This run uses the ASAP7 PDK with modified .lib files. The gates' delay, capacitance and power values were changed, so the results differ from those of the original ASAP7. The other PDK files (.lef, .gds, wire RC) are unchanged.

===== src/rtl/ula_sequencer.sv =====
// Multi-cycle controller for the 8-bit ULA: accumulator ops, compare, and a
// shift-add 8x8 multiply (low byte), with valid/ready request and response channels.
module ula_sequencer (
  input  logic       clk,
  input  logic       rst,
  input  logic       req_valid,
  output logic       req_ready,
  input  logic [3:0] req_cmd,
  input  logic [7:0] req_data,
  output logic       rsp_valid,
  input  logic       rsp_ready,
  output logic [7:0] rsp_data,
  output logic [5:0] rsp_flags,
  output logic       rsp_err,
  output logic [7:0] acc,
  output logic       busy,
  output logic [7:0] ula_a,
  output logic [7:0] ula_b,
  output logic [2:0] ula_cod,
  input  logic [8:0] ula_c,
  input  logic       ula_zero,
  input  logic       ula_neg,
  input  logic       ula_carry,
  input  logic       ula_maior,
  input  logic       ula_menor,
  input  logic       ula_igual
);

  typedef enum logic [2:0] {IDLE, EXEC, MUL_SHIFT, MUL_ADD, RESP} state_t;

  localparam logic [2:0] COD_ADD  = 3'b000;
  localparam logic [2:0] COD_SUB  = 3'b001;
  localparam logic [2:0] COD_DBL  = 3'b101;
  localparam logic [2:0] COD_NOP  = 3'b110;
  localparam logic [2:0] COD_LOAD = 3'b111;

  localparam logic [3:0] CMD_LOAD = 4'd8;
  localparam logic [3:0] CMD_CMP  = 4'd9;
  localparam logic [3:0] CMD_MUL  = 4'd10;

  state_t     state;
  logic [3:0] cmd_r;
  logic [7:0] data_r;
  logic [7:0] ma, mb, p;
  logic [2:0] cnt;
  logic       sticky;

  logic [5:0] ula_flags;
  logic [7:0] p_nxt;
  logic       sticky_nxt;

  assign ula_flags  = {ula_igual, ula_menor, ula_maior, ula_carry, ula_neg, ula_zero};
  assign p_nxt      = ula_c[7:0];
  assign sticky_nxt = sticky | ula_c[8];

  assign req_ready = (state == IDLE);
  assign rsp_valid = (state == RESP);
  assign busy      = (state != IDLE);

  // ULA drive is decoded from the registered state; idle drive keeps acc on A.
  always_comb begin
    ula_a   = acc;
    ula_b   = 8'd0;
    ula_cod = COD_NOP;
    case (state)
      EXEC: begin
        ula_b = data_r;
        if (cmd_r == CMD_LOAD)     ula_cod = COD_LOAD;
        else if (cmd_r == CMD_CMP) ula_cod = COD_SUB;
        else                       ula_cod = cmd_r[2:0];
      end
      MUL_SHIFT: begin
        ula_a   = p;
        ula_cod = COD_DBL;
      end
      MUL_ADD: begin
        ula_a   = p;
        ula_b   = ma;
        ula_cod = COD_ADD;
      end
      default: ;
    endcase
  end

  always_ff @(posedge clk or posedge rst) begin
    if (rst) begin
      state     <= IDLE;
      cmd_r     <= 4'd0;
      data_r    <= 8'd0;
      acc       <= 8'd0;
      rsp_data  <= 8'd0;
      rsp_flags <= 6'd0;
      rsp_err   <= 1'b0;
      ma        <= 8'd0;
      mb        <= 8'd0;
      p         <= 8'd0;
      cnt       <= 3'd0;
      sticky    <= 1'b0;
    end else begin
      case (state)
        IDLE: begin
          if (req_valid) begin
            cmd_r  <= req_cmd;
            data_r <= req_data;
            if (req_cmd <= CMD_CMP) begin
              state <= EXEC;
            end else if (req_cmd == CMD_MUL) begin
              ma     <= acc;
              mb     <= req_data;
              p      <= 8'd0;
              cnt    <= 3'd7;
              sticky <= 1'b0;
              state  <= MUL_SHIFT;
            end else begin
              rsp_err   <= 1'b1;
              rsp_flags <= 6'd0;
              rsp_data  <= acc;
              state     <= RESP;
            end
          end
        end
        EXEC: begin
          if (cmd_r != CMD_CMP) begin
            acc      <= ula_c[7:0];
            rsp_data <= ula_c[7:0];
          end else begin
            rsp_data <= acc;
          end
          rsp_flags <= ula_flags;
          rsp_err   <= 1'b0;
          state     <= RESP;
        end
        MUL_SHIFT: begin
          p      <= p_nxt;
          sticky <= sticky_nxt;
          if (mb[cnt]) begin
            state <= MUL_ADD;
          end else if (cnt == 3'd0) begin
            acc       <= p_nxt;
            rsp_data  <= p_nxt;
            rsp_flags <= {3'b000, sticky_nxt, 1'b0, (p_nxt == 8'd0)};
            rsp_err   <= 1'b0;
            state     <= RESP;
          end else begin
            cnt <= cnt - 3'd1;
          end
        end
        MUL_ADD: begin
          p      <= p_nxt;
          sticky <= sticky_nxt;
          if (cnt == 3'd0) begin
            acc       <= p_nxt;
            rsp_data  <= p_nxt;
            rsp_flags <= {3'b000, sticky_nxt, 1'b0, (p_nxt == 8'd0)};
            rsp_err   <= 1'b0;
            state     <= RESP;
          end else begin
            cnt   <= cnt - 3'd1;
            state <= MUL_SHIFT;
          end
        end
        RESP: begin
          if (rsp_ready) state <= IDLE;
        end
        default: state <= IDLE;
      endcase
    end
  end

endmodule


===== config.mk =====
export PLATFORM = asap7
export DESIGN_NAME = ula_sequencer
export DESIGN_NICKNAME = d
export VERILOG_FILES = /design/src/rtl/ula_sequencer.sv
export SDC_FILE = /design/constraint.sdc
export NUM_CORES = 1
export LEC_CHECK = 0
export BUFFER_PORTS_ARGS = -buffer_cell BUFx4_ASAP7_75t_R
export CORE_ASPECT_RATIO = 0.7
export CORE_MARGIN = 3
export CORE_UTILIZATION = 55
export CORNER = WC
export CTS_CLUSTER_SIZE = 24
export DETAILED_ROUTE_END_ITERATION = 7
export PLACE_DENSITY = 0.8
export SETUP_SLACK_MARGIN = 2.0
export SLEW_MARGIN = 20
export SYNTH_ARGS = -nofsm -noshare
export SYNTH_HDL_FRONTEND = slang
export SYNTH_SLANG_ARGS = --single-unit
export WC_NLDM_LIB_FILES = /design/modified/asap7sc7p5t_AO_RVT_SS_nldm_211120.lib /design/modified/asap7sc7p5t_INVBUF_RVT_SS_nldm_220122.lib /design/modified/asap7sc7p5t_OA_RVT_SS_nldm_211120.lib /design/modified/asap7sc7p5t_SIMPLE_RVT_SS_nldm_211120.lib /design/modified/asap7sc7p5t_SEQ_RVT_SS_nldm_220123.lib

===== constraint.sdc =====
# times in ps, capacitances in fF
create_clock -name clk -period 910 [get_ports clk]
set_input_delay 45.5 -clock clk [delete_from_list [all_inputs] [get_ports clk]]
set_output_delay 45.5 -clock clk [all_outputs]
set_load 5 [all_outputs]

===== asap7_excerpts/config.mk =====
# Excerpt of asap7/config.mk
# The design's config.mk overrides what is set with ?=.
export DONT_USE_CELLS          = *x1p*_ASAP7* *xp*_ASAP7*
export DONT_USE_CELLS          += SDF* ICG*
export IO_PLACER_H             ?= M4
export IO_PLACER_V             ?= M5
export MIN_ROUTING_LAYER       ?= M2
export MIN_CLK_ROUTING_LAYER   ?= M4
export MAX_ROUTING_LAYER       ?= M7

===== asap7_excerpts/tech.lef =====
# Excerpt of asap7/lef/asap7_tech_1x_201209.lef
LAYER M2
  TYPE ROUTING ;
  DIRECTION HORIZONTAL ;
  WIDTH 0.018 ;
  PITCH 0.045 0.036 ;
END M2
LAYER M3
  TYPE ROUTING ;
  DIRECTION VERTICAL ;
  PITCH 0.036 ;
  WIDTH 0.018 ;
END M3
LAYER M4
  TYPE ROUTING ;
  DIRECTION HORIZONTAL ;
  PITCH 0.048 ;
  WIDTH 0.024 ;
END M4
LAYER M5
  TYPE ROUTING ;
  DIRECTION VERTICAL ;
  PITCH 0.048 ;
  WIDTH 0.024 ;
END M5
LAYER M6
  TYPE ROUTING ;
  DIRECTION HORIZONTAL ;
  PITCH 0.064 ;
  WIDTH 0.032 ;
END M6
LAYER M7
  TYPE ROUTING ;
  DIRECTION VERTICAL ;
  PITCH 0.064 ;
  WIDTH 0.032 ;
  TYPE ROUTING ;
  DIRECTION VERTICAL ;
END M7
# Excerpt of asap7/lef/asap7sc7p5t_28_R_1x_220121a.lef
SITE asap7sc7p5t
  CLASS CORE ;
  SIZE 0.054 BY 0.270 ;
END asap7sc7p5t

===== asap7_excerpts/setRC.tcl =====
# Excerpt of asap7/setRC.tcl
# Resistance in kohm and capacitance in fF, per um of wire. Final timing uses extracted values instead.
set_layer_rc -layer M2 -resistance 4.62311E-02 -capacitance 1.84542E-01
set_layer_rc -layer M3 -resistance 3.63251E-02 -capacitance 1.53955E-01
set_layer_rc -layer M4 -resistance 2.03083E-02 -capacitance 1.89434E-01
set_layer_rc -layer M5 -resistance 1.93005E-02 -capacitance 1.71593E-01
set_layer_rc -layer M6 -resistance 1.18619E-02 -capacitance 1.76146E-01
set_layer_rc -layer M7 -resistance 1.25311E-02 -capacitance 1.47030E-01
set_wire_rc -signal -resistance 3.23151E-02 -capacitance 1.73323E-01
set_wire_rc -clock -resistance 5.13971E-02 -capacitance 1.44549E-01

===== asap7_excerpts/modified/cells.lib =====
/* Modified .lib (not the original ASAP7 values) */
/* Excerpt of the modified library that the flow read. Cells: for some kinds of gate, the type with
   the most instances after synthesis (run 1). Some cells of the worst setup path after synthesis
   (run 1) are included. Delay tables are given for some arcs of that path, cut to the rows and
   columns near its slews and loads. Of an arc's conditions, only those that set its delay on the
   path are kept. Further tables are examples, with their first few index points only. Units and
   nominal conditions, the same in each file, are given once. Everything else is left out. */
/* /design/modified/asap7sc7p5t_AO_RVT_SS_nldm_211120.lib (modified) */
library (asap7sc7p5t_AO_RVT_SS_nldm_211120) {
  delay_model : table_lookup;
  capacitive_load_unit (1,ff);
  leakage_power_unit : "1pW";
  time_unit : "1ps";
  voltage_unit : "1V";
  input_threshold_pct_fall : 50;
  input_threshold_pct_rise : 50;
  nom_voltage : 0.63;
  output_threshold_pct_fall : 50;
  output_threshold_pct_rise : 50;
  slew_lower_threshold_pct_fall : 10;
  slew_lower_threshold_pct_rise : 10;
  slew_upper_threshold_pct_fall : 90;
  slew_upper_threshold_pct_rise : 90;
  lu_table_template (delay_template_7x7_x1) {
    variable_1 : input_net_transition;
    variable_2 : total_output_net_capacitance;
  }
  cell (AO21x1_ASAP7_75t_R) {
    area : 0.08748;
    leakage_power () {
      value : 1611.53;
    }
    pin (Y) {
      direction : output;
      function : "(A1 * A2) + (B)";
    }
    pin (A1) {
      direction : input;
      capacitance : 0.694583;
    }
    pin (A2) {
      direction : input;
      capacitance : 0.71314;
    }
    pin (B) {
      direction : input;
      capacitance : 0.71434;
    }
  }
  cell (AO21x2_ASAP7_75t_R) {
    area : 0.10206;
    pin (Y) {
      direction : output;
      function : "(A1 * A2) + (B)";
      timing () {
        related_pin : "B";
        timing_sense : positive_unate;
        timing_type : combinational;
        when : "(!A1 * A2)";
        cell_fall (delay_template_7x7_x1) {
          index_1 ("10, 20, 40, 80");
          index_2 ("1.44, 2.88, 5.76");
          values ( \
            "52.0561, 59.0303, 70.4552", \
            "55.1403, 62.125, 73.5615", \
            "61.6237, 68.5805, 79.9375", \
            "72.2321, 79.47, 91.1506" \
          );
        }
      }
    }
    pin (A1) {
      direction : input;
      capacitance : 0.695187;
    }
    pin (A2) {
      direction : input;
      capacitance : 0.715076;
    }
    pin (B) {
      direction : input;
      capacitance : 0.715889;
    }
  }
  cell (AOI21x1_ASAP7_75t_R) {
    area : 0.11664;
    pin (Y) {
      direction : output;
      function : "(!A1 * !B) + (!A2 * !B)";
      timing () {
        related_pin : "A2";
        timing_sense : negative_unate;
        timing_type : combinational;
        cell_rise (delay_template_7x7_x1) {
          index_1 ("20, 40, 80, 160");
          index_2 ("5.76, 11.52, 23.04");
          values ( \
            "66.7458, 114.467, 209.941", \
            "73.3557, 121.229, 216.495", \
            "86.8699, 134.676, 229.429", \
            "108.107, 160.222, 256.84" \
          );
        }
      }
    }
    pin (A1) {
      direction : input;
      capacitance : 1.38976;
    }
    pin (A2) {
      direction : input;
      capacitance : 1.19523;
    }
    pin (B) {
      direction : input;
      capacitance : 1.43957;
    }
  }
}
/* /design/modified/asap7sc7p5t_INVBUF_RVT_SS_nldm_220122.lib (modified) */
library (asap7sc7p5t_INVBUF_RVT_SS_nldm_211120) {
  lu_table_template (delay_template_7x7_x1) {
    variable_1 : input_net_transition;
    variable_2 : total_output_net_capacitance;
  }
  cell (BUFx2_ASAP7_75t_R) {
    area : 0.0729;
    leakage_power () {
      value : 3507.77;
    }
    pin (Y) {
      direction : output;
      function : "A";
      timing () {
        related_pin : "A";
        timing_sense : positive_unate;
        timing_type : combinational;
        cell_rise (delay_template_7x7_x1) {
          index_1 ("5, 10, 20");
          index_2 ("1.44, 2.88, 5.76");
          values ( \
            "30.2648, 36.834, 48.8131", \
            "32.6172, 39.2157, 51.0716", \
            "37.0723, 43.6113, 55.6015" \
          );
        }
      }
    }
    pin (A) {
      direction : input;
      capacitance : 0.67871;
    }
  }
  cell (INVx1_ASAP7_75t_R) {
    area : 0.04374;
    leakage_power () {
      value : 1386.03;
    }
    pin (Y) {
      direction : output;
      function : "!A";
      timing () {
        related_pin : "A";
        timing_sense : negative_unate;
        timing_type : combinational;
        cell_rise (delay_template_7x7_x1) {
          index_1 ("5, 10");
          index_2 ("0.72, 1.44");
          values ( \
            "10.4328, 15.3545", \
            "12.2908, 17.2464" \
          );
        }
      }
    }
    pin (A) {
      direction : input;
      capacitance : 0.844998;
    }
  }
}
/* /design/modified/asap7sc7p5t_OA_RVT_SS_nldm_211120.lib (modified) */
library (asap7sc7p5t_OA_RVT_SS_nldm_211120) {
  lu_table_template (delay_template_7x7_x1) {
    variable_1 : input_net_transition;
    variable_2 : total_output_net_capacitance;
  }
  power_lut_template (power_template_7x7_x1) {
    variable_1 : input_transition_time;
    variable_2 : total_output_net_capacitance;
  }
  cell (OA211x2_ASAP7_75t_R) {
    area : 0.11664;
    pin (Y) {
      direction : output;
      function : "(A1 * B * C) + (A2 * B * C)";
      timing () {
        related_pin : "C";
        timing_sense : positive_unate;
        timing_type : combinational;
        when : "(A1 * A2 * B)";
        cell_fall (delay_template_7x7_x1) {
          index_1 ("20, 40");
          index_2 ("1.44, 2.88");
          values ( \
            "90.9863, 100.487", \
            "102.195, 111.642" \
          );
        }
      }
    }
    pin (A1) {
      direction : input;
      capacitance : 0.606374;
    }
    pin (A2) {
      direction : input;
      capacitance : 0.64508;
    }
    pin (B) {
      direction : input;
      capacitance : 0.489022;
    }
    pin (C) {
      direction : input;
      capacitance : 0.502709;
    }
  }
  cell (OA21x2_ASAP7_75t_R) {
    area : 0.10206;
    leakage_power () {
      value : 4542.14;
    }
    pin (Y) {
      direction : output;
      function : "(A1 * B) + (A2 * B)";
      timing () {
        related_pin : "A2";
        timing_sense : positive_unate;
        timing_type : combinational;
        cell_rise (delay_template_7x7_x1) {
          index_1 ("80, 160");
          index_2 ("1.44, 2.88");
          values ( \
            "76.2709, 85.0642", \
            "96.6954, 105.615" \
          );
        }
      }
      internal_power () {
        related_pin : "B";
        when : "(!A1 * A2)";
        rise_power (power_template_7x7_x1) {
          index_1 ("5, 10");
          index_2 ("1.44, 2.88, 5.76");
          values ( \
            "0.159679, 0.166693, 0.173229", \
            "0.157444, 0.164212, 0.17086" \
          );
        }
      }
    }
    pin (A1) {
      direction : input;
      capacitance : 0.687427;
    }
    pin (A2) {
      direction : input;
      capacitance : 0.727518;
    }
    pin (B) {
      direction : input;
      capacitance : 0.712355;
    }
  }
}
/* /design/modified/asap7sc7p5t_SIMPLE_RVT_SS_nldm_211120.lib (modified) */
library (asap7sc7p5t_SIMPLE_RVT_SS_nldm_211120) {
  lu_table_template (delay_template_7x7_x1) {
    variable_1 : input_net_transition;
    variable_2 : total_output_net_capacitance;
  }
  power_lut_template (power_template_7x7_x1) {
    variable_1 : input_transition_time;
    variable_2 : total_output_net_capacitance;
  }
  cell (AND2x2_ASAP7_75t_R) {
    area : 0.08748;
    pin (Y) {
      direction : output;
      function : "(A * B)";
      timing () {
        related_pin : "A";
        timing_sense : positive_unate;
        timing_type : combinational;
        cell_fall (delay_template_7x7_x1) {
          index_1 ("40, 80, 160");
          index_2 ("1.44, 2.88, 5.76");
          values ( \
            "56.6973, 63.0406, 73.8282", \
            "72.9499, 79.6078, 90.6229", \
            "94.8059, 102.114, 113.731" \
          );
        }
      }
    }
    pin (A) {
      direction : input;
      capacitance : 0.58622;
    }
    pin (B) {
      direction : input;
      capacitance : 0.642408;
    }
  }
  cell (AND3x1_ASAP7_75t_R) {
    area : 0.08748;
    leakage_power () {
      value : 2367.25;
    }
    pin (Y) {
      direction : output;
      function : "(A * B * C)";
    }
    pin (A) {
      direction : input;
      capacitance : 0.718755;
    }
    pin (B) {
      direction : input;
      capacitance : 0.669584;
    }
    pin (C) {
      direction : input;
      capacitance : 0.668549;
    }
  }
  cell (NAND2x1_ASAP7_75t_R) {
    area : 0.08748;
    leakage_power () {
      value : 1244.28;
    }
    pin (Y) {
      direction : output;
      function : "(!A) + (!B)";
      timing () {
        related_pin : "A";
        timing_sense : negative_unate;
        timing_type : combinational;
        cell_rise (delay_template_7x7_x1) {
          index_1 ("5, 10, 20");
          index_2 ("0.72, 1.44, 2.88");
          values ( \
            "19.927, 26.2456, 38.6165", \
            "22.1158, 28.4886, 40.9109", \
            "26.8253, 33.1595, 45.5821" \
          );
        }
      }
      internal_power () {
        related_pin : "B";
        rise_power (power_template_7x7_x1) {
          index_1 ("5, 10, 20");
          index_2 ("0.72, 1.44");
          values ( \
            "0.123867, 0.127742", \
            "0.11878, 0.123631", \
            "0.11483, 0.117446" \
          );
        }
      }
    }
    pin (A) {
      direction : input;
      capacitance : 0.971144;
    }
    pin (B) {
      direction : input;
      capacitance : 0.970666;
    }
  }
  cell (NOR2x1_ASAP7_75t_R) {
    area : 0.08748;
    leakage_power () {
      value : 1690.66;
    }
    pin (Y) {
      direction : output;
      function : "(!A * !B)";
      timing () {
        related_pin : "A";
        timing_sense : negative_unate;
        timing_type : combinational;
        cell_rise (delay_template_7x7_x1) {
          index_1 ("5, 10, 20");
          index_2 ("0.72, 1.44");
          values ( \
            "18.9648, 25.2889", \
            "21.1844, 27.5555", \
            "25.027, 31.4456" \
          );
        }
      }
    }
    pin (A) {
      direction : input;
      capacitance : 1.21286;
    }
    pin (B) {
      direction : input;
      capacitance : 1.23279;
    }
  }
  cell (OR2x2_ASAP7_75t_R) {
    area : 0.08748;
    leakage_power () {
      value : 2306.08;
    }
    pin (Y) {
      direction : output;
      function : "(A) + (B)";
    }
    pin (A) {
      direction : input;
      capacitance : 0.591292;
    }
    pin (B) {
      direction : input;
      capacitance : 0.608526;
    }
  }
  cell (OR4x1_ASAP7_75t_R) {
    area : 0.10206;
    pin (Y) {
      direction : output;
      function : "(A) + (B) + (C) + (D)";
      timing () {
        related_pin : "C";
        timing_sense : positive_unate;
        timing_type : combinational;
        cell_fall (delay_template_7x7_x1) {
          index_1 ("20, 40");
          index_2 ("1.44, 2.88, 5.76");
          values ( \
            "72.8085, 84.1188, 102.846", \
            "76.675, 87.9987, 106.709" \
          );
        }
      }
    }
    pin (A) {
      direction : input;
      capacitance : 0.692485;
    }
    pin (B) {
      direction : input;
      capacitance : 0.63735;
    }
    pin (C) {
      direction : input;
      capacitance : 0.632316;
    }
    pin (D) {
      direction : input;
      capacitance : 0.656183;
    }
  }
  cell (TIEHIx1_ASAP7_75t_R) {
    area : 0.04374;
    leakage_power () {
      value : 1.83949;
    }
    pin (H) {
      direction : output;
      function : "1";
    }
  }
}
/* /design/modified/asap7sc7p5t_SEQ_RVT_SS_nldm_220123.lib (modified) */
library (asap7sc7p5t_SEQ_RVT_SS_nldm_220123) {
  lu_table_template (delay_template_7x7) {
    variable_1 : input_net_transition;
    variable_2 : total_output_net_capacitance;
  }
  power_lut_template (passive_power_template_7x1) {
    variable_1 : input_transition_time;
  }
  cell (DFFASRHQNx1_ASAP7_75t_R) {
    area : 0.37908;
    leakage_power () {
      value : 5125.62;
    }
    pin (QN) {
      direction : output;
      function : "IQN";
      timing () {
        related_pin : "CLK";
        timing_sense : non_unate;
        timing_type : rising_edge;
        cell_fall (delay_template_7x7) {
          index_1 ("5, 10");
          index_2 ("5.76, 11.52, 23.04");
          values ( \
            "141.866, 179.105, 245.394", \
            "143.966, 181.246, 247.471" \
          );
        }
      }
    }
    pin (CLK) {
      direction : input;
      capacitance : 0.637954;
      internal_power () {
        when : "(!D * !RESETN * !SETN * !QN)";
        rise_power (passive_power_template_7x1) {
          index_1 ("5, 10");
          values ( \
            "0.210145, 0.208589" \
          );
        }
      }
    }
    pin (D) {
      direction : input;
      capacitance : 0.775882;
    }
    pin (RESETN) {
      direction : input;
      capacitance : 1.03492;
    }
    pin (SETN) {
      direction : input;
      capacitance : 1.50882;
    }
    ff (IQN,IQNN) {
      clear : "!SETN";
      clocked_on : "CLK";
      next_state : "!D";
      preset : "!RESETN";
    }
  }
}

# results with the modified .lib
[The excerpt's cells in the synthesized netlist (run 1)]
Cells by type
  DFFASRHQNx1: number 66, area of all instances 25.019 um^2
  INVx1: number 49, area of all instances 2.143 um^2
  OA21x2: number 47, area of all instances 4.797 um^2
  NAND2x1: number 45, area of all instances 3.937 um^2
  AO21x1: number 19, area of all instances 1.662 um^2
  AND3x1: number 14, area of all instances 1.225 um^2
  OR2x2: number 13, area of all instances 1.137 um^2
  BUFx2: number 13, area of all instances 0.948 um^2
  NOR2x1: number 8, area of all instances 0.700 um^2
  AO21x2: number 7, area of all instances 0.714 um^2
  AOI21x1: number 6, area of all instances 0.700 um^2
  AND2x2: number 5, area of all instances 0.437 um^2
  OA211x2: number 4, area of all instances 0.467 um^2
  OR4x1: number 2, area of all instances 0.204 um^2
  TIEHIx1: number 1, area of all instances 0.044 um^2
  types not in the excerpt (21): number 69, area of all instances 8.821 um^2
  all cells: number 368, area of all instances 52.955 um^2

[Cell delays on the worst setup path before layout (run 1)]
No wires, ideal clock.
Launch
  path type: register to register
  launch clock arrival: 0.0 ps
Arc by arc
  DFFASRHQNx1: pins CLK->QN, edge in and out rise->fall, slew at the input 0.0 ps, load capacitance 6.42 fF, cell delay 144.0 ps
  AND2x2: pins A->Y, edge in and out fall->fall, slew at the input 105.9 ps, load capacitance 0.49 fF, cell delay 75.5 ps
  OA211x2: pins C->Y, edge in and out fall->fall, slew at the input 20.0 ps, load capacitance 0.72 fF, cell delay 86.2 ps
  AO21x2: pins B->Y, edge in and out fall->fall, slew at the input 31.4 ps, load capacitance 2.44 fF, cell delay 63.7 ps
  OR4x1: pins C->Y, edge in and out fall->fall, slew at the input 30.6 ps, load capacitance 3.41 fF, cell delay 89.6 ps
  AOI21x1: pins A2->Y, edge in and out fall->rise, slew at the input 55.2 ps, load capacitance 5.82 fF, cell delay 79.0 ps
  OA21x2: pins A2->Y, edge in and out rise->rise, slew at the input 131.1 ps, load capacitance 0.78 fF, cell delay 85.2 ps
End of the path
  data arrival time: 623.2 ps
  required time: 866.2 ps
  slack: 243.0 ps

# results with the modified .lib
==> results.txt, run 1 <==
----------------------------------------------------
[Timing]
  Clock Skew ... 9.238 ps
  Number of failing hold endpoints at the final stage ... 0
  Worst-margin pin slew ... 236.6 ps
  Final setup violating endpoints ... 0
  Shortest period the worst path allows ... 797.4 ps
  Normalized max-slew margin ... 0.2608
  Sum Neg Setup Slack ... 0 ps
  Fmax achieved ... 1254 MHz
  Setup repair after global routing missed its margin ... false
  Final-report max-slew violation count ... 0
  Post-layout worst setup margin ... 112.6 ps
  Period Utilization, post-route ... 0.8762

[Synth]
  Main area contributors after synthesis ... DFFASRHQNx1_ASAP7_75t_R, OA21x2_ASAP7_75t_R, NAND2x1_ASAP7_75t_R
  Most common library cells after synthesis ... DFFASRHQNx1_ASAP7_75t_R, INVx1_ASAP7_75t_R, OA21x2_ASAP7_75t_R
  Synth async-reset ratio ... 1.000
  Synth Register Bits ... 66
  Distinct cells, synth ... 36
  Sequential element share of the synthesized area ... 0.4725
  Area of the mapped netlist ... 52.96 µm²
  Most frequently used cell type in the post-synthesis netlist ... DFFASRHQNx1_ASAP7_75t_R
  Yosys top cell by area ... DFFASRHQNx1_ASAP7_75t_R
  Average instance area after synthesis ... 0.1439 µm²
  Leading register cell type out of synthesis ... DFFASRHQNx1_ASAP7_75t_R
  Share of the synthesized area in the top cell type ... 0.4725
  Gate Count Post-Synth ... 368
  Yosys warns ... 1

[Critical path]
  Critical-path cell with the highest stage delay ... DFFASRHQNx1_ASAP7_75t_R
  Arrival time of the worst setup path ... 916 ps
  Logic depth of the worst register-to-register path ... 6
  Critical path endpoint category ... register
  FF-to-FF End ... rsp_data[7]
  Crit start category ... register
  R2R Path Start ... state[1]
  R2R Setup Slk ... 113 ps
  WP data required ... 1029 ps
  Largest incremental delay on the critical path ... 197 ps
  CP max FO ... 12
  Critical path cell sequence ... AND3x1, INVx4, OAI21x1, BUFx2, AOI21x1, OA21x2
  Kind of critical path ... reg2reg

[Routing]
  Total number of vias ... 4039
  Routed via count divided by cell count ... 6.800
  Total wire length ... 1306 µm
  Detailed-route wire length per cell ... 2.199 µm
  Violation count after the first detailed-route iteration ... 183
  Number of detailed-route iterations in the first pass ... 4
  Routed Antenna Nets ... 0
  DRC errors left ... 0

[Global route]
  Largest net degree at the start of global routing ... 46
  Vias in the first global route ... 3737
  Aggregate global-route resource usage ... 0.06323
  Grt ovf ... 0
  First-pass GRT wire length ... 2013 µm

[Floorplanning]
  Die W ... 17.73 µm
  Core area ... 91.33 µm²
  Number of placement rows ... 29
  Full die area ... 251.9 µm²
  Number of top-level pins ... 76
  Vertical extent of the die ... 14.21 µm
  Initial Utilization ... 0.5798

[Power]
  Leakage ... 1078 nW
  Max rail drop VDD ... 1863 µV
  Cell Pwr Density ... 6463 mW/mm²

[CTS]
  Clock latency of the later-clocked register in the worst-skew pair ... 126 ps
  CTS Buf Count ... 9
  Clock-pin transition on the worst setup and hold timing paths ... 47 ps
  Clock tree from TritonCTS ... built
  H-tree Lvls ... 3
  Post-CTS Repair Setup Buffers ... 0
  Root buffer cell ... BUFx4_ASAP7_75t_R
  Clock sinks ... 66
  Clock Tree Buf Depth ... 2

[Placement]
  Post-detailed-placement half-perimeter wirelength ... 1014 µm
  Placer congestion estimate ... 0.5610
  Post-Place Setup Slack ... 125.7 ps
  # placed instances ... 553
  Number of buffers inserted by port buffering ... 75

[Layout]
  Syn-to-layout area delta ... 26.82%
  Number of nets at the end of the flow ... 563
  Sequential cell area in the final layout ... 25.02 µm²
  Area of combinational cells with multiple inputs ... 23.47 µm²
  Proportion of layout cells with a drive suffix above 1 ... 0.3955
  Number of fill cells in the layout ... 512
  Count of antenna diodes in the layout ... 0
  Filler-free cell count of the finished design ... 594

[Job]
  MaxCap Viol Count ... 0

[Worst hold path]
  HP Class ... in2reg
  Worst hold path depth ... 3
  Hold worst-path end ... sticky
  Beginning of the worst hold path ... ula_c[8]

[Status]
  Run status ... completed

----------------------------------------------------
[layer usage]
metal	global-route usage	part of all wire	wire length (µm)	vias to the layer above
M7	0	0	0	-
M6	0	0	0	0
M5	0.01799	0.038	50	2
M4	0.03585	0.15	190	50
M3	0.1163	0.45	584	276
M2	0.1391	0.37	480	2191
M1	-	-	-	1520
[metrics by stage]
step / cell area, µm² / total power [W] / hold WS, ps / util
after CTS: 67.14 / 0.0004360 / 8.408 / 0.7352
after floorplan: 55.80 / 0.0003390 / 65.67 / -
final: 67.16 / 0.0004340 / 11.79 / 0.7353
after global placement: 63.80 / 0.0003868 / 110.4 / 0.6986
after detailed placement: 63.80 / 0.0003893 / 111.7 / 0.6986
after global routing: 67.16 / 0.0004494 / 2.256 / 0.7353
[cell usage in the layout, fill, tap and decap left out, types with 3 or more instances in the layout]
cell	Yosys	routed
AND2x2_ASAP7_75t_R	5	5
AND3x1_ASAP7_75t_R	14	14
AND4x1_ASAP7_75t_R	5	5
AO21x1_ASAP7_75t_R	19	19
AO21x2_ASAP7_75t_R	7	7
AO221x1_ASAP7_75t_R	8	8
AO32x1_ASAP7_75t_R	14	14
AOI21x1_ASAP7_75t_R	6	6
BUFx2_ASAP7_75t_R	13	35
BUFx4_ASAP7_75t_R	0	84
DFFASRHQNx1_ASAP7_75t_R	66	66
INVx1_ASAP7_75t_R	49	48
INVx3_ASAP7_75t_R	1	3
NAND2x1_ASAP7_75t_R	45	45
NOR2x1_ASAP7_75t_R	8	8
OA211x2_ASAP7_75t_R	4	4
OA21x2_ASAP7_75t_R	47	47
OAI21x1_ASAP7_75t_R	5	5
OAI22x1_ASAP7_75t_R	10	10
OR2x2_ASAP7_75t_R	13	13
OR3x1_ASAP7_75t_R	3	3
TIEHIx1_ASAP7_75t_R	1	66
[power by group]
part           internal, W  switching, W
clock network    0.0000160     0.0000302
logic             0.000110      0.000135
registers         0.000112     0.0000294
total             0.000239      0.000194
[how the worst max path moves through the flow]
stage | end | cells after the start | startpoint | slack, ps
after global routing | rsp_data[7] | 6 | state[1] | 86
after CTS | rsp_data[7] | 6 | state[1] | 117
after detailed placement | rsp_data[4] | 6 | state[1] | 126
after global placement | rsp_data[4] | 6 | state[1] | 141
after floorplan | rsp_data[0] | 6 | cnt[1] | 243
final | rsp_data[7] | 6 | state[1] | 113
[cell families after synthesis]
family / after synthesis / synth area share
AOI/OAI and AO/OA: 126 / 0.2682
and+or+nand+nor: 101 / 0.1751
buffers and inverters: 74 / 0.08343
DFF: 66 / 0.4725
other: 1 / 0.0008260
[cell type report]
class	instances	area share
clock inverter	2	0.002171
inverter	52	0.03582
multi-input combinational	227	0.3495
tie	66	0.04299
sequential	66	0.3726
tap	58	0.02518
clock buffer	13	0.01932
timing repair buffer	110	0.1524
[flip-flops by register name, indices dropped and copies added, names as in the netlist, 4 cells and up]
name and count:
acc 8, cmd_r 4, data_r 8, ma 8, mb 8, p 8, rsp_data 8, rsp_flags 6
[critical path: cells and delay by family (launching register included)]
kind / cells / cell delay [ps]
simple gates: 1 / 181
flops: 1 / 197
compound gates: 3 / 266
buf+inv: 2 / 142
[timing repair]
action	CTS	global route
setup endpoints to repair	0	0
hold endpoints to repair	77	0
hold buffers	26	0
gates resized for setup	0	0
(Power assumes the default switching activity.)
==> run 2, diff against run 1 <==
--- a/config.mk
+++ b/config.mk
@@ -10,9 +10,11 @@
 export CORE_MARGIN = 3
 export CORE_UTILIZATION = 55
 export CORNER = WC
+export CTS_BUF_LIST = BUFx4_ASAP7_75t_R BUFx8_ASAP7_75t_R
 export CTS_CLUSTER_SIZE = 24
 export DETAILED_ROUTE_END_ITERATION = 7
 export PLACE_DENSITY = 0.8
+export RECOVER_POWER = 50
 export SETUP_SLACK_MARGIN = 2.0
 export SLEW_MARGIN = 20
 export SYNTH_ARGS = -nofsm -noshare
# results with the modified .lib
==> run 2 against run 1 <==
The run now ends with max-capacitance violations, max-slew violations unresolved. Maximum frequency fell by 0.37%. Die area did not move. Cell area grew 0.17%. Largest cell class unchanged.
==> results.txt, run 2 (synthesis results as in run 1) <==
----------------------------------------------------
[Critical path]
  WP data required ... 1028 ps (was 1029 ps)
  Kind of cell adding the most delay to the critical path ... compound AO/OA/AOI/OAI gates (unchanged)
  Critical-path cell with the highest stage delay ... DFFASRHQNx1_ASAP7_75t_R (unchanged)
  CP max FO ... 12 (unchanged)
  Buf+Inv Stages, Crit Path ... 2 (unchanged)
  Largest incremental delay on the critical path ... 198 ps (was 197 ps)
  Critical path cell sequence ... AND3x1, INVx4, OAI21x1, BUFx2, AOI21x1, OA21x2 (unchanged)
  Arrival time of the worst setup path ... 918 ps (was 916 ps)
  Kind of critical path ... reg2reg (unchanged)
  Crit start category ... register (unchanged)
  Critical path endpoint category ... register (unchanged)

[Placement]
  Placer congestion estimate ... 0.5610 (unchanged)
  Post-detailed-placement half-perimeter wirelength ... 1014 µm (unchanged)
  Post-Place Setup Slack ... 125.7 ps (unchanged)
  Cell Area, Placed ... 63.80 µm² (unchanged)
  Number of buffers inserted by port buffering ... 75 (unchanged)

[Timing]
  Number of failing hold endpoints at the final stage ... 0 (unchanged)
  Period Utilization, post-route ... 0.8794 (was 0.8762)
  Setup repair after global routing missed its margin ... false (unchanged)
  Worst-margin pin slew ... 871.8 ps (was 236.6 ps)
  Clock Skew ... 9.995 ps (was 9.238 ps)
  Normalized max-slew margin ... -1.724 (was 0.2608)
  Sum Neg Setup Slack ... 0 ps (unchanged)
  Fmax achieved ... 1250 MHz (was 1254 MHz)
  Post-layout worst setup margin ... 109.7 ps (was 112.6 ps)
  Final-report max-slew violation count ... 46 (was 0)
  Final setup violating endpoints ... 0 (unchanged)
  Shortest period the worst path allows ... 800.3 ps (was 797.4 ps)

[Routing]
  Routed Antenna Nets ... 0 (unchanged)
  M4 wire length ... 200 µm (was 190 µm)
  M3 wirelength from detailed routing ... 580 µm (was 584 µm)
  Detailed-route wire length per cell ... 2.205 µm (was 2.199 µm)
  Total wire length ... 1310 µm (was 1306 µm)
  Total number of vias ... 4074 (was 4039)
  Violation count after the first detailed-route iteration ... 170 (was 183)
  DRC errors left ... 0 (unchanged)
  Number of detailed-route iterations in the first pass ... 4 (unchanged)
  Routed via count divided by cell count ... 6.859 (was 6.800)
  Wire length on M2 ... 478 µm (was 480 µm)

[Global route]
  Largest net degree at the start of global routing ... 46 (unchanged)
  Aggregate global-route resource usage ... 0.06323 (unchanged)
  First-pass GRT wire length ... 2013 µm (unchanged)
  Grt ovf ... 0 (unchanged)
  Vias in the first global route ... 3731 (was 3737)

[Floorplanning]
  Number of top-level pins ... 76 (unchanged)
  Vertical extent of the die ... 14.21 µm (unchanged)
  Initial Utilization ... 0.5798 (unchanged)
  Full die area ... 251.9 µm² (unchanged)
  Die W ... 17.73 µm (unchanged)
  Core area ... 91.33 µm² (unchanged)
  Number of placement rows ... 29 (unchanged)

[Layout]
  Number of nets at the end of the flow ... 563 (unchanged)
  Count of antenna diodes in the layout ... 0 (unchanged)
  Most common cell after layout, fill and taps aside ... BUFx4_ASAP7_75t_R (unchanged)
  Most frequent cells in the layout ... BUFx4_ASAP7_75t_R, DFFASRHQNx1_ASAP7_75t_R, TIEHIx1_ASAP7_75t_R, INVx1_ASAP7_75t_R, OA21x2_ASAP7_75t_R (unchanged)
  Number of fill cells in the layout ... 513 (was 512)
  Final core occ ... 0.7366 (was 0.7353)
  Post-route standard cell area excluding fillers ... 67.27 µm² (was 67.16 µm²)
  Proportion of layout cells with a drive suffix above 1 ... 0.3937 (was 0.3955)
  Syn-to-layout area delta ... 27.04% (was 26.82%)

[Power]
  Cell Pwr Density ... 6505 mW/mm² (was 6463 mW/mm²)
  Leakage ... 1083 nW (was 1078 nW)
  Max rail drop VDD ... 1863 µV (about the same)

[CTS]
  Clock tree from TritonCTS ... built (unchanged)
  Root buffer cell ... BUFx4_ASAP7_75t_R (unchanged)
  Clock-pin transition on the worst setup and hold timing paths ... 47 ps (about the same)
  CTS Buf Count ... 9 (unchanged)
  Clock sinks ... 66 (unchanged)
  Clock Tree Buf Depth ... 2 (unchanged)
  H-tree Lvls ... 3 (unchanged)
  Clock latency of the later-clocked register in the worst-skew pair ... 126 ps (about the same)
  Post-CTS Repair Setup Buffers ... 0 (unchanged)

[Status]
  Violated checks ... max-capacitance violations, max-slew violations
  Run status ... finished, violations left (was completed)

[Job]
  MaxCap Viol Count ... 1 (was 0)

[Worst hold path]
  HP Class ... in2reg (unchanged)

----------------------------------------------------
-- run 2: cell count changes in the layout (fill, tap and decap cells not counted) --
cell / delta
BUFx4_ASAP7_75t_R: +2
BUFx4f_ASAP7_75t_R: -2
BUFx8_ASAP7_75t_R: +2
BUFx2_ASAP7_75t_R: -1
BUFx3_ASAP7_75t_R: -1
INVx1_ASAP7_75t_R: +1
INVx4_ASAP7_75t_R: -1
-- run 2: metal layers --
metal / GRT usage / up-vias / part of all wire
M5: 0.01750 / 2 / 0.037
M6: 0 / 0 / 0
M2: 0.1389 / 2204 / 0.36
M3: 0.1166 / 300 / 0.44
M1: - / 1520 / -
M7: 0 / - / 0
M4: 0.03600 / 48 / 0.15
-- run 2: stage by stage --
stage	power [W]	hold slack [ps]	instances
6_report	0.0004376	11.64	594
5_1_grt	0.0004527	2.963	594
4_1_cts	0.0004391	8.870	594
3_5_place_dp	0.0003893	111.7	553
3_3_place_gp	0.0003868	110.4	553
2_1_floorplan	0.0003390	65.67	433
-- run 2: cell type report --
cell class | instances | area (µm²) | area share
Clock buffer | 13 | 1.473 | 0.02189
Multi-Input combinational cell | 227 | 23.47 | 0.3489
Tie cell | 66 | 2.887 | 0.04291
Clock inverter | 2 | 0.1458 | 0.002167
Timing Repair Buffer | 110 | 10.22 | 0.1519
Tap cell | 58 | 1.691 | 0.02514
Inverter | 52 | 2.362 | 0.03511
Sequential cell | 66 | 25.02 | 0.3719
-- run 2: worst register-to-register path, stage by stage, from the launching register on --
cell and delay [ps]:
DFFASRHQNx1_ASAP7_75t_R 198, AND3x1_ASAP7_75t_R 183, INVx4_ASAP7_75t_R 38, OAI21x1_ASAP7_75t_R 92, BUFx2_ASAP7_75t_R 106, AOI21x1_ASAP7_75t_R 82, OA21x2_ASAP7_75t_R 95
-- run 2: timing repair --
action                     4_1_cts  5_1_grt
hold buffers                    26        0
gates resized for setup          0        0
hold endpoints to repair        77        0
setup endpoints to repair        0        0
-- run 2: power by group --
group | switching (W) | internal [W] | leakage [nW]
sequential | 0.0000295 | 0.000113 | 212
combinational | 0.000135 | 0.000110 | 821
clock | 0.0000301 | 0.0000193 | 50.2
total | 0.000194 | 0.000242 | 1080
-- run 2: final timing paths --
kind                               endpoint  cells past startpoint  slack (ps)  startpoint
worst max-delay path            rsp_data[1]                      6         110    state[1]
worst max register to register  rsp_data[1]                      6         110    state[1]
worst min register to register        mb[5]                      1         109       mb[5]
min in group asynchronous             ma[4]                      3         203         rst
max in group asynchronous            cnt[0]                      4         260         rst
worst min-delay path                 sticky                      3          12    ula_c[8]
==> run 3, diff against run 2 <==
--- a/config.mk
+++ b/config.mk
@@ -6,7 +6,6 @@
 export NUM_CORES = 1
 export LEC_CHECK = 0
 export BUFFER_PORTS_ARGS = -buffer_cell BUFx4_ASAP7_75t_R
-export CORE_ASPECT_RATIO = 0.7
 export CORE_MARGIN = 3
 export CORE_UTILIZATION = 55
 export CORNER = WC
# results with the modified .lib
==> run 3 against run 2 <==
The run now ends clean. Sequential power about the same. Cell count grew 2.5%. Cell area grew 0.85%. Largest cell class unchanged. Largest power group unchanged.
==> results.txt, run 3 (synthesis results as in run 1) <==
----------------------------------------------------
[Power]
  Cell Pwr Density ... 6438 mW/mm² (was 6505 mW/mm²)
  Max rail drop VDD ... 2211 µV (was 1863 µV)
  Leakage ... 1089 nW (was 1083 nW)

[Timing]
  Normalized max-slew margin ... 0.2080 (was -1.724)
  Worst-margin pin slew ... 253.4 ps (was 871.8 ps)
  Number of failing hold endpoints at the final stage ... 0 (unchanged)
  Final-report max-slew violation count ... 0 (was 46)
  Clock Skew ... 10.78 ps (was 9.995 ps)
  Final setup violating endpoints ... 0 (unchanged)
  Shortest period the worst path allows ... 792.1 ps (was 800.3 ps)
  Sum Neg Setup Slack ... 0 ps (unchanged)
  Period Utilization, post-route ... 0.8704 (was 0.8794)
  Fmax achieved ... 1263 MHz (was 1250 MHz)
  Setup repair after global routing missed its margin ... false (unchanged)

[Global route]
  Grt ovf ... 0 (unchanged)
  Aggregate global-route resource usage ... 0.06324 (was 0.06323)
  Vias in the first global route ... 3795 (was 3731)
  Largest net degree at the start of global routing ... 53 (was 46)
  First-pass GRT wire length ... 2020 µm (was 2013 µm)

[CTS]
  Clock Tree Buf Depth ... 2 (unchanged)
  Clock latency of the later-clocked register in the worst-skew pair ... 125 ps (was 126 ps)
  CTS Buf Count ... 9 (unchanged)
  Clock-pin transition on the worst setup and hold timing paths ... 49 ps (was 47 ps)
  CTS resizes ... 0 (unchanged)
  Root buffer cell ... BUFx4_ASAP7_75t_R (unchanged)
  H-tree Lvls ... 3 (unchanged)
  Clock sinks ... 66 (unchanged)
  Post-CTS Repair Setup Buffers ... 0 (unchanged)
  Clock tree from TritonCTS ... built (unchanged)

[Floorplanning]
  Vertical extent of the die ... 15.81 µm (was 14.21 µm)
  Number of top-level pins ... 76 (unchanged)
  Number of placement rows ... 35 (was 29)
  Core area ... 92.36 µm² (was 91.33 µm²)
  Initial Utilization ... 0.5733 (was 0.5798)
  Die W ... 15.81 µm (was 17.73 µm)
  Full die area ... 250.0 µm² (was 251.9 µm²)

[Routing]
  M4 wire length ... 199 µm (was 200 µm)
  M3 wirelength from detailed routing ... 599 µm (was 580 µm)
  DRC errors left ... 0 (unchanged)
  Routed Antenna Nets ... 0 (unchanged)
  Total number of vias ... 4172 (was 4074)
  Routed via count divided by cell count ... 6.851 (was 6.859)
  Total wire length ... 1296 µm (was 1310 µm)
  Number of detailed-route iterations in the first pass ... 4 (unchanged)
  Wire length on M2 ... 429 µm (was 478 µm)
  Detailed-route wire length per cell ... 2.128 µm (was 2.205 µm)
  Violation count after the first detailed-route iteration ... 170 (unchanged)

[Layout]
  Final core occ ... 0.7345 (was 0.7366)
  Count of antenna diodes in the layout ... 0 (unchanged)
  Post-route standard cell area excluding fillers ... 67.84 µm² (was 67.27 µm²)
  Number of nets at the end of the flow ... 566 (was 563)
  Syn-to-layout area delta ... 28.11% (was 27.04%)
  Proportion of layout cells with a drive suffix above 1 ... 0.3970 (was 0.3937)
  Most frequent cells in the layout ... BUFx4_ASAP7_75t_R, DFFASRHQNx1_ASAP7_75t_R, TIEHIx1_ASAP7_75t_R, INVx1_ASAP7_75t_R, OA21x2_ASAP7_75t_R (unchanged)
  Number of fill cells in the layout ... 511 (was 513)
  Most common cell after layout, fill and taps aside ... BUFx4_ASAP7_75t_R (unchanged)

[Worst hold path]
  HP Class ... in2reg (unchanged)
  Worst hold path depth ... 3 (unchanged)

[Critical path]
  WP data required ... 1000 ps (was 1028 ps)
  Critical path endpoint category ... register (unchanged)
  Crit start category ... register (unchanged)
  Logic depth of the worst register-to-register path ... 5 (was 6)
  Kind of critical path ... reg2reg (unchanged)
  CP max FO ... 13 (was 12)
  Arrival time of the worst setup path ... 882 ps (was 918 ps)

[Placement]
  Placer congestion estimate ... 0.5969 (was 0.5610)
  Post-detailed-placement half-perimeter wirelength ... 987.1 µm (was 1014 µm)
  Cell Area, Placed ... 64.15 µm² (was 63.80 µm²)
  Number of buffers inserted by port buffering ... 75 (unchanged)

[Status]
  Run status ... completed (was finished, violations left)

[Job]
  MaxCap Viol Count ... 0 (was 1)

----------------------------------------------------
[run 3: report_power, final]
| group | internal, W | total, W | leakage, nW | switching, W |
|---|---|---|---|---|
| Sequential | 0.000112 | 0.000142 | 212 | 0.0000290 |
| Clock | 0.0000193 | 0.0000495 | 50.2 | 0.0000302 |
| Combinational | 0.000110 | 0.000246 | 827 | 0.000134 |
[run 3: worst max-delay path, stage by stage (launching register included)]
cell,delay (ps)
DFFASRHQNx1_ASAP7_75t_R,193
NAND2x1_ASAP7_75t_R,66
OR2x2_ASAP7_75t_R,109
OA211x2_ASAP7_75t_R,187
AOI21x1_ASAP7_75t_R,104
OA21x2_ASAP7_75t_R,95
[run 3: layer usage]
layer | vias to the layer above | part of all wire | global-route usage
M5 | 0 | 0.052 | 0.02371
M2 | 2267 | 0.33 | 0.1340
M4 | 54 | 0.15 | 0.03233
M6 | 0 | 0 | 0
M1 | 1526 | - | -
M3 | 325 | 0.46 | 0.1199
M7 | - | 0 | 0
[run 3: area by class of cell]
cell class	count	area (µm²)	area share
clock inverter	2	0.1458	0.002149
timing repair buffer	113	10.44	0.1539
clock buffer	13	1.473	0.02171
multi-input combinational	227	23.47	0.3460
tie	66	2.887	0.04255
tap	70	2.041	0.03009
inverter	52	2.362	0.03482
sequential	66	25.02	0.3688
[run 3: path summary, 6_finish.rpt]
path	start	end	slack (ps)
max	state[1]	rsp_data[7]	118
min	ula_menor	rsp_flags[4]	15
max reg2reg	state[1]	rsp_data[7]	118
min reg2reg	mb[5]	mb[5]	109
max in group asynchronous	rst	sticky	435
min in group asynchronous	rst	ma[4]	58
[run 3: timing repair]
action | CTS | global route
hold buffers | 26 | 1
hold endpoints to repair | 84 | 12
setup endpoints to repair | 0 | 0
[run 3: through the flow]
step                hold WS, ps  cells  total power [W]  worst slack, ps
finish                    14.94    609        0.0004368            117.9
global route              9.359    609        0.0004526            93.76
CTS                       12.94    606        0.0004389            123.1
detailed placement        111.2    565        0.0003891            130.6
global placement          110.4    565        0.0003870            149.6
floorplan                 65.67    433        0.0003390            243.0
